--- src/rtl/ca_code_gen_pkg.sv ---
// GPS L1 C/A constants: code geometry, LFSR feedback masks and the G2 phase-select table.
// Pure declarations; no latency or backpressure of its own.
package ca_code_gen_pkg;

    localparam int         CODE_LENGTH_DEF = 1023;
    localparam int         INDEX_WIDTH_DEF = 10;
    localparam logic [9:0] LFSR_INIT       = 10'h3FF;

    // Bit n-1 holds register stage n.
    localparam logic [9:0] G1_MASK = 10'h204;  // stages 3,10
    localparam logic [9:0] G2_MASK = 10'h3A6;  // stages 2,3,6,8,9,10

    typedef struct packed {
        logic       vld;
        logic [3:0] ta;
        logic [3:0] tb;
    } tap_pair_t;

    // G2 stage pair (1-based) for each PRN; vld=0 marks an unsupported PRN.
    function automatic tap_pair_t g2_taps(input logic [5:0] prn);
        tap_pair_t t;
        t = '{vld: 1'b1, ta: 4'd0, tb: 4'd0};
        case (prn)
            6'd1:  begin t.ta = 4'd2; t.tb = 4'd6;  end
            6'd2:  begin t.ta = 4'd3; t.tb = 4'd7;  end
            6'd3:  begin t.ta = 4'd4; t.tb = 4'd8;  end
            6'd4:  begin t.ta = 4'd5; t.tb = 4'd9;  end
            6'd5:  begin t.ta = 4'd1; t.tb = 4'd9;  end
            6'd6:  begin t.ta = 4'd2; t.tb = 4'd10; end
            6'd7:  begin t.ta = 4'd1; t.tb = 4'd8;  end
            6'd8:  begin t.ta = 4'd2; t.tb = 4'd9;  end
            6'd9:  begin t.ta = 4'd3; t.tb = 4'd10; end
            6'd10: begin t.ta = 4'd2; t.tb = 4'd3;  end
            6'd11: begin t.ta = 4'd3; t.tb = 4'd4;  end
            6'd12: begin t.ta = 4'd5; t.tb = 4'd6;  end
            6'd13: begin t.ta = 4'd6; t.tb = 4'd7;  end
            6'd14: begin t.ta = 4'd7; t.tb = 4'd8;  end
            6'd15: begin t.ta = 4'd8; t.tb = 4'd9;  end
            6'd16: begin t.ta = 4'd9; t.tb = 4'd10; end
            6'd17: begin t.ta = 4'd1; t.tb = 4'd4;  end
            6'd18: begin t.ta = 4'd2; t.tb = 4'd5;  end
            6'd19: begin t.ta = 4'd3; t.tb = 4'd6;  end
            6'd20: begin t.ta = 4'd4; t.tb = 4'd7;  end
            6'd21: begin t.ta = 4'd5; t.tb = 4'd8;  end
            6'd22: begin t.ta = 4'd6; t.tb = 4'd9;  end
            6'd23: begin t.ta = 4'd1; t.tb = 4'd3;  end
            6'd24: begin t.ta = 4'd4; t.tb = 4'd6;  end
            6'd25: begin t.ta = 4'd5; t.tb = 4'd7;  end
            6'd26: begin t.ta = 4'd6; t.tb = 4'd8;  end
            6'd27: begin t.ta = 4'd7; t.tb = 4'd9;  end
            6'd28: begin t.ta = 4'd8; t.tb = 4'd10; end
            6'd29: begin t.ta = 4'd1; t.tb = 4'd6;  end
            6'd30: begin t.ta = 4'd2; t.tb = 4'd7;  end
            6'd31: begin t.ta = 4'd3; t.tb = 4'd8;  end
            6'd32: begin t.ta = 4'd4; t.tb = 4'd9;  end
            default: t = '{vld: 1'b0, ta: 4'd1, tb: 4'd1};
        endcase
        return t;
    endfunction

endpackage

--- src/rtl/ca_code_gen_if.sv ---
// Control inputs and E/P/L code outputs of the C/A generator.
// Plain wires; no handshake, outputs are valid every cycle.
interface ca_code_gen_if
    import ca_code_gen_pkg::*;
#(
    parameter int INDEX_WIDTH = INDEX_WIDTH_DEF
) ();

    logic                   enable;
    logic                   dds_msb;
    logic                   load;
    logic [5:0]             prn;
    logic                   early;
    logic                   prompt;
    logic                   late;
    logic [INDEX_WIDTH-1:0] chip_index;
    logic                   epoch;

    modport master (
        output enable, dds_msb, load, prn,
        input  early, prompt, late, chip_index, epoch
    );

    modport slave (
        input  enable, dds_msb, load, prn,
        output early, prompt, late, chip_index, epoch
    );

endinterface

--- src/rtl/ca_code_gen_lfsr_pair.sv ---
// G1/G2 Gold-code shift registers with step/reload; code_bit is combinational from current state.
// One step per asserted step cycle; reload wins over step; no backpressure.
module ca_code_gen_lfsr_pair
    import ca_code_gen_pkg::*;
(
    input  logic       clk,
    input  logic       reset,
    input  logic       step,
    input  logic       reload,
    input  logic [5:0] prn,
    output logic       code_bit
);

    logic [9:0] g1;
    logic [9:0] g2;
    tap_pair_t  taps;

    always_ff @(posedge clk) begin
        if (!reset || reload) begin
            g1 <= LFSR_INIT;
            g2 <= LFSR_INIT;
        end else if (step) begin
            g1 <= {g1[8:0], ^(g1 & G1_MASK)};
            g2 <= {g2[8:0], ^(g2 & G2_MASK)};
        end
    end

    // Unsupported PRNs produce a flat-zero code rather than a wrong one.
    always_comb begin
        taps     = g2_taps(prn);
        code_bit = taps.vld & (g1[9] ^ g2[taps.ta - 4'd1] ^ g2[taps.tb - 4'd1]);
    end

endmodule

--- src/rtl/ca_code_gen.sv ---
// C/A code generator: half-chip ticks from dds MSB rising edges drive early/prompt/late and chip index.
// Outputs update 1 clk after a rising dds_msb is sampled; enable=0 freezes all code state.
module ca_code_gen
    import ca_code_gen_pkg::*;
#(
    parameter int CODE_LENGTH = CODE_LENGTH_DEF,
    parameter int INDEX_WIDTH = INDEX_WIDTH_DEF
) (
    input  logic           clk,
    input  logic           reset,
    ca_code_gen_if.slave   bus
);

    localparam logic [INDEX_WIDTH-1:0] LAST_CHIP = INDEX_WIDTH'(CODE_LENGTH - 1);

    logic                   msb_d;
    logic                   h;
    logic [5:0]             prn_q;
    logic [INDEX_WIDTH-1:0] chip_index;
    logic                   early;
    logic                   prompt;
    logic                   late;
    logic                   epoch;

    logic tick;
    logic at_last;
    logic step;
    logic reload;
    logic code_bit;

    assign tick    = bus.dds_msb & ~msb_d & bus.enable;
    assign at_last = (chip_index == LAST_CHIP);
    assign step    = tick & h & ~bus.load;
    // Realign both registers on the wrap so a glitch can never outlive one epoch.
    assign reload  = bus.load | (step & at_last);

    ca_code_gen_lfsr_pair u_lfsr (
        .clk      (clk),
        .reset    (reset),
        .step     (step),
        .reload   (reload),
        .prn      (prn_q),
        .code_bit (code_bit)
    );

    always_ff @(posedge clk) begin
        if (!reset) begin
            msb_d      <= 1'b0;
            h          <= 1'b0;
            prn_q      <= 6'd1;
            chip_index <= '0;
            early      <= 1'b0;
            prompt     <= 1'b0;
            late       <= 1'b0;
            epoch      <= 1'b0;
        end else begin
            msb_d <= bus.dds_msb;
            if (bus.load) begin
                prn_q      <= bus.prn;
                h          <= 1'b0;
                chip_index <= '0;
                early      <= 1'b0;
                prompt     <= 1'b0;
                late       <= 1'b0;
                epoch      <= 1'b0;
            end else begin
                epoch <= tick & h & at_last;
                if (tick) begin
                    {late, prompt, early} <= {prompt, early, code_bit};
                    h <= ~h;
                    if (h) begin
                        chip_index <= at_last ? '0 : chip_index + 1'b1;
                    end
                end
            end
        end
    end

    assign bus.early      = early;
    assign bus.prompt     = prompt;
    assign bus.late       = late;
    assign bus.chip_index = chip_index;
    assign bus.epoch      = epoch;

endmodule

--- src/flat_wrapper.sv ---
// flat-port wrapper written by rule: the top's interface ports become plain ports
module ca_code_gen_flat import ca_code_gen_pkg::*;
#(
    parameter int CODE_LENGTH = CODE_LENGTH_DEF,
    parameter int INDEX_WIDTH = INDEX_WIDTH_DEF
)
  (clk, reset, bus_enable, bus_dds_msb, bus_load, bus_prn, bus_early, bus_prompt, bus_late, bus_chip_index, bus_epoch);
  ca_code_gen_if #(.INDEX_WIDTH(INDEX_WIDTH)) bus_i ();
  input  logic clk;
  input  logic reset;
  input wire logic [$bits(bus_i.enable)-1:0] bus_enable;
  input wire logic [$bits(bus_i.dds_msb)-1:0] bus_dds_msb;
  input wire logic [$bits(bus_i.load)-1:0] bus_load;
  input wire logic [$bits(bus_i.prn)-1:0] bus_prn;
  output wire logic [$bits(bus_i.early)-1:0] bus_early;
  output wire logic [$bits(bus_i.prompt)-1:0] bus_prompt;
  output wire logic [$bits(bus_i.late)-1:0] bus_late;
  output wire logic [$bits(bus_i.chip_index)-1:0] bus_chip_index;
  output wire logic [$bits(bus_i.epoch)-1:0] bus_epoch;
  assign bus_i.enable = bus_enable;
  assign bus_i.dds_msb = bus_dds_msb;
  assign bus_i.load = bus_load;
  assign bus_i.prn = bus_prn;
  assign bus_early = bus_i.early;
  assign bus_prompt = bus_i.prompt;
  assign bus_late = bus_i.late;
  assign bus_chip_index = bus_i.chip_index;
  assign bus_epoch = bus_i.epoch;
  ca_code_gen #(.CODE_LENGTH(CODE_LENGTH), .INDEX_WIDTH(INDEX_WIDTH)) u_core (.clk(clk), .reset(reset), .bus(bus_i));
endmodule
--- config.mk ---
export PLATFORM = asap7
export DESIGN_NAME = ca_code_gen_flat
export DESIGN_NICKNAME = d
export VERILOG_FILES = /design/src/rtl/ca_code_gen_pkg.sv /design/src/rtl/ca_code_gen_if.sv /design/src/rtl/ca_code_gen_lfsr_pair.sv /design/src/rtl/ca_code_gen.sv /design/src/flat_wrapper.sv
export SDC_FILE = /design/constraint.sdc
export NUM_CORES = 1
export LEC_CHECK = 0
export BUFFER_PORTS_ARGS = -buffer_cell BUFx2_ASAP7_75t_R
export CORE_MARGIN = 0.5
export CORE_UTILIZATION = 60
export CORNER = TC
export CTS_CLUSTER_DIAMETER = 30
export DETAILED_ROUTE_END_ITERATION = 10
export GPL_TIMING_DRIVEN = 0
export PLACE_DENSITY = 0.78
export SYNTH_ARGS = -nofsm -noshare
export SYNTH_HDL_FRONTEND = slang
export SYNTH_HIERARCHICAL = 1
export SYNTH_MINIMUM_KEEP_SIZE = 0
export SYNTH_SLANG_ARGS = --single-unit
--- constraint.sdc ---
# times in ps, capacitances in fF
create_clock -name clk -period 628 [get_ports clk]
set_input_delay 125.6 -clock clk [delete_from_list [all_inputs] [get_ports clk]]
set_output_delay 125.6 -clock clk [all_outputs]
set_load 0.5 [all_outputs]
==> results.yml <==
cells_and_area:
  design_area_um2: 45.4
  ff_latch_area_um2: 12.2
  final_common_cell: "NAND2x1"
  diodes: 0
  fillers: 389
  final_cell_mix: "NAND2x1 (44), BUFx2 (42), DFFHQNx1 (42)"
  drive_gt1_frac: 0.356
  area_growth_pct: 9.99
  nNetsFinal: 389
  multi_input_area_um2: 25.3
logic_synthesis:
  synth_cell_type_count: 35
  synth_seq_cells: 42
  syn-cell-area_um2: 41.3
  synth_top_area_frac: 0.297
  ys_seq_area_frac: 0.297
  ys_top_cells_by_area: "DFFHQNx1 (30%), NAND2x1 (9.3%), AO21x1 (7.8%)"
  synth_fp_nets: 358
  netlist_instances: 347
  syn_avg_cell_area_um2: 0.119
  synth.largest_area_cell: "DFFHQNx1"
  yosys_warnings: 34
global_route:
  grt_pass1_vias: 2684
  overflow: 0
  grt_max_degree: 14
  grt_use_total: 0.0982
  grt_pass1_wl_um: 1140
cts:
  cts_tree: "done"
  cts-htree-levels: 2
  ctsHoldBuffers: 0
  clock-sinks: 42
  clk_pin_slew_worst_paths_ps: 39
  cts_buffer_depth: 2
  numCtsBuffers: 5
  ctsRootBufferMaster: "BUFx2"
  post_cts.repair.setup_buffers: 0
  cts_resized: 0
  clkLatencyLatePin_ps: 55
sta:
  hold_viol_final: 0
  relSlewSlack: 0.784
  min_period_ps: 424
  max_freq_mhz: 2360
  tns_ps: 0
  holdWs_ps: 61.9
  fin_ws_ps: 204
  setup_viol: 0
  slew_violations: 0
  rsz0062_at_grt: "false"
  finClkSkew_ps: 5.51
  period_share: 0.676
  tightest_slew_ps: 69.2
floorplan:
  dieArea_um2: 86.4
  initial_core_util: 0.621
  ios: 25
  num_rows: 30
  die_h_um: 9.30
  die_w_um: 9.30
  core_um2: 66.5
power:
  p_leak_uw: 0.0424
  power_density_nw_per_um2: 3620
  peakVddDrop_v: 0.000941
critical_path:
  crit_path_start: "u_core/prn_q[3]"
  crit_end: "u_core/bus.early"
  r2r_start: "u_core/prn_q[3]"
  crit_family: "compound AO/OA/AOI/OAI gates"
  critPathKind: "register to register"
  critPathSlowestCell: "DFFHQNx1"
  regToRegSetupSlack_ps: 204
  cp_slowest_stage_delay_ps: 63
  crit_arrival_ps: 482
  worstPathCellList: "INVx1 -> INVx1 -> OA211x2 -> OR4x1 -> AO21x1 -> OR4x1 -> AO32x1 -> AO32x1 -> AND3x1 -> OA22x2 -> OA211x2"
  required_ps: 685
  cp-start-kind: "register"
  crit_cells: 11
  regToRegEndpoint: "u_core/bus.early"
  rr_worst_depth: 11
  path_buf_inv: 2
  end_kind: "register"
  crit_fanout: 9
placement:
  pre_cts_slack_ps: 207
  dp_hpwl_um: 502
  gp_congestion: 0.540
  portBuffers: 24
  dpl_cell_area_um2: 44.8
run_status:
  status: "finished, final reports clean"
routing:
  ant_nets: 0
  vias: 2965
  drt_iter0_markers: 39
  wirelength_um: 670
  wl_per_cell_um: 1.53
  drc: 0
  first_pass_iters: 3
  via_per_inst: 6.75
flow_run:
  cap_violations: 0
min_path:
  hold_class: "register to register"
==> final cells by class <==
type                    instances  area share
plain buffers                  21      0.0453
clock buffers                   6      0.0106
clock inverters                 2     0.00321
inverters                      38      0.0379
multi-input cells             246       0.556
flip-flops and latches         42       0.270
well taps                      60      0.0385
repair buffers                 24      0.0385
==> routing by layer <==
metal | GRT usage | routed length (um) | share of wire
M2 | 0.254 | 291 | 0.43
M3 | 0.188 | 325 | 0.49
M4 | 0.0174 | 45 | 0.067
M5 | 0.0181 | 7 | 0.010
M6 | 0 | 0 | 0
M7 | 0 | 0 | 0
==> how the worst min path moves through the flow <==
stage / startpoint / end / slack (ps) / cells after the start
2_1_floorplan: u_core/prn_q[0] / u_core/prn_q[0] / 62 / 3
3_3_place_gp: u_core/u_lfsr/g1[0] / u_core/u_lfsr/g1[0] / 63 / 2
4_1_cts: u_core/prn_q[0] / u_core/prn_q[0] / 62 / 3
6_report: u_core/u_lfsr/g1[1] / u_core/u_lfsr/g1[1] / 62 / 2
3_5_place_dp: u_core/u_lfsr/g1[0] / u_core/u_lfsr/g1[0] / 64 / 2
5_1_grt: u_core/prn_q[0] / u_core/prn_q[0] / 64 / 3
==> flip-flops by register name, summed over array words and instances (netlist names) <==
register / cells
u_core/bus.prompt: 1
u_core/prn_q: 6
u_core/u_lfsr/g2: 10
u_core/u_lfsr/g1: 10
u_core/bus.chip_index: 10
u_core/h: 1
u_core/bus.epoch: 1
u_core/bus.late: 1
u_core/bus.early: 1
u_core/msb_d: 1
==> per-stage QoR <==
step                      utilization  std cells  power, uW
final                           0.683        439        164
after detailed placement        0.674        431        129
after global placement          0.674        431        129
after CTS                       0.683        439        165
after floorplan                     -        347        124
after global routing            0.683        439        169
==> synth_stat cells <==
library cell and count:
AOI22x1 3, AND2x2 35, NAND2x1 44, INVx1 36
OR4x1 12, OR2x2 6, OA21x2 6, OA221x2 1
OR5x1 4, OR3x1 16, BUFx12f 1, NOR2x1 8
BUFx6f 4, AND3x1 12, AND4x1 2, OA211x2 13
INVx4 1, OAI21x1 7, AOI211x1 1, BUFx3 3
DFFHQNx1 42, BUFx2 13, NAND3x1 4, AOI221x1 1
AND2x4 1, XOR2x2 1, XNOR2x2 13, AO32x1 4
AO22x1 1, AO221x1 3, OA22x2 3, INVx2 1
AO21x1 37, AOI21x1 7, AO31x2 1
==> power breakdown <==
group | switching, uW | total [uW] | internal [uW] | leakage (uW)
Clock | 26.2 | 38.6 | 12.4 | 0.000631
Combinational | 24.2 | 45.7 | 21.5 | 0.0327
Sequential | 0.808 | 80.2 | 79.4 | 0.00910
==> kinds of logic (layout without fill, tap and decap cells) <==
family / Yosys count / after routing / synth area share
AND/OR/NAND/NOR: 144 / 144 / 0.321
AO/OA/AOI/OAI: 88 / 88 / 0.236
buffers and inverters: 59 / 91 / 0.0915
flip-flops: 42 / 42 / 0.297
XOR/XNOR: 14 / 14 / 0.0544
==> worst reg2reg max path, delay by kind of cell, from the launching register on <==
| kind | cells | stage delay [ps] |
|---|---|---|
| AOI/OAI and AO/OA | 6 | 196 |
| and+or+nand+nor | 3 | 102 |
| buffers and inverters | 2 | 68 |
| DFF | 1 | 63 |
Note: power is estimated with default switching activity, not from simulation.
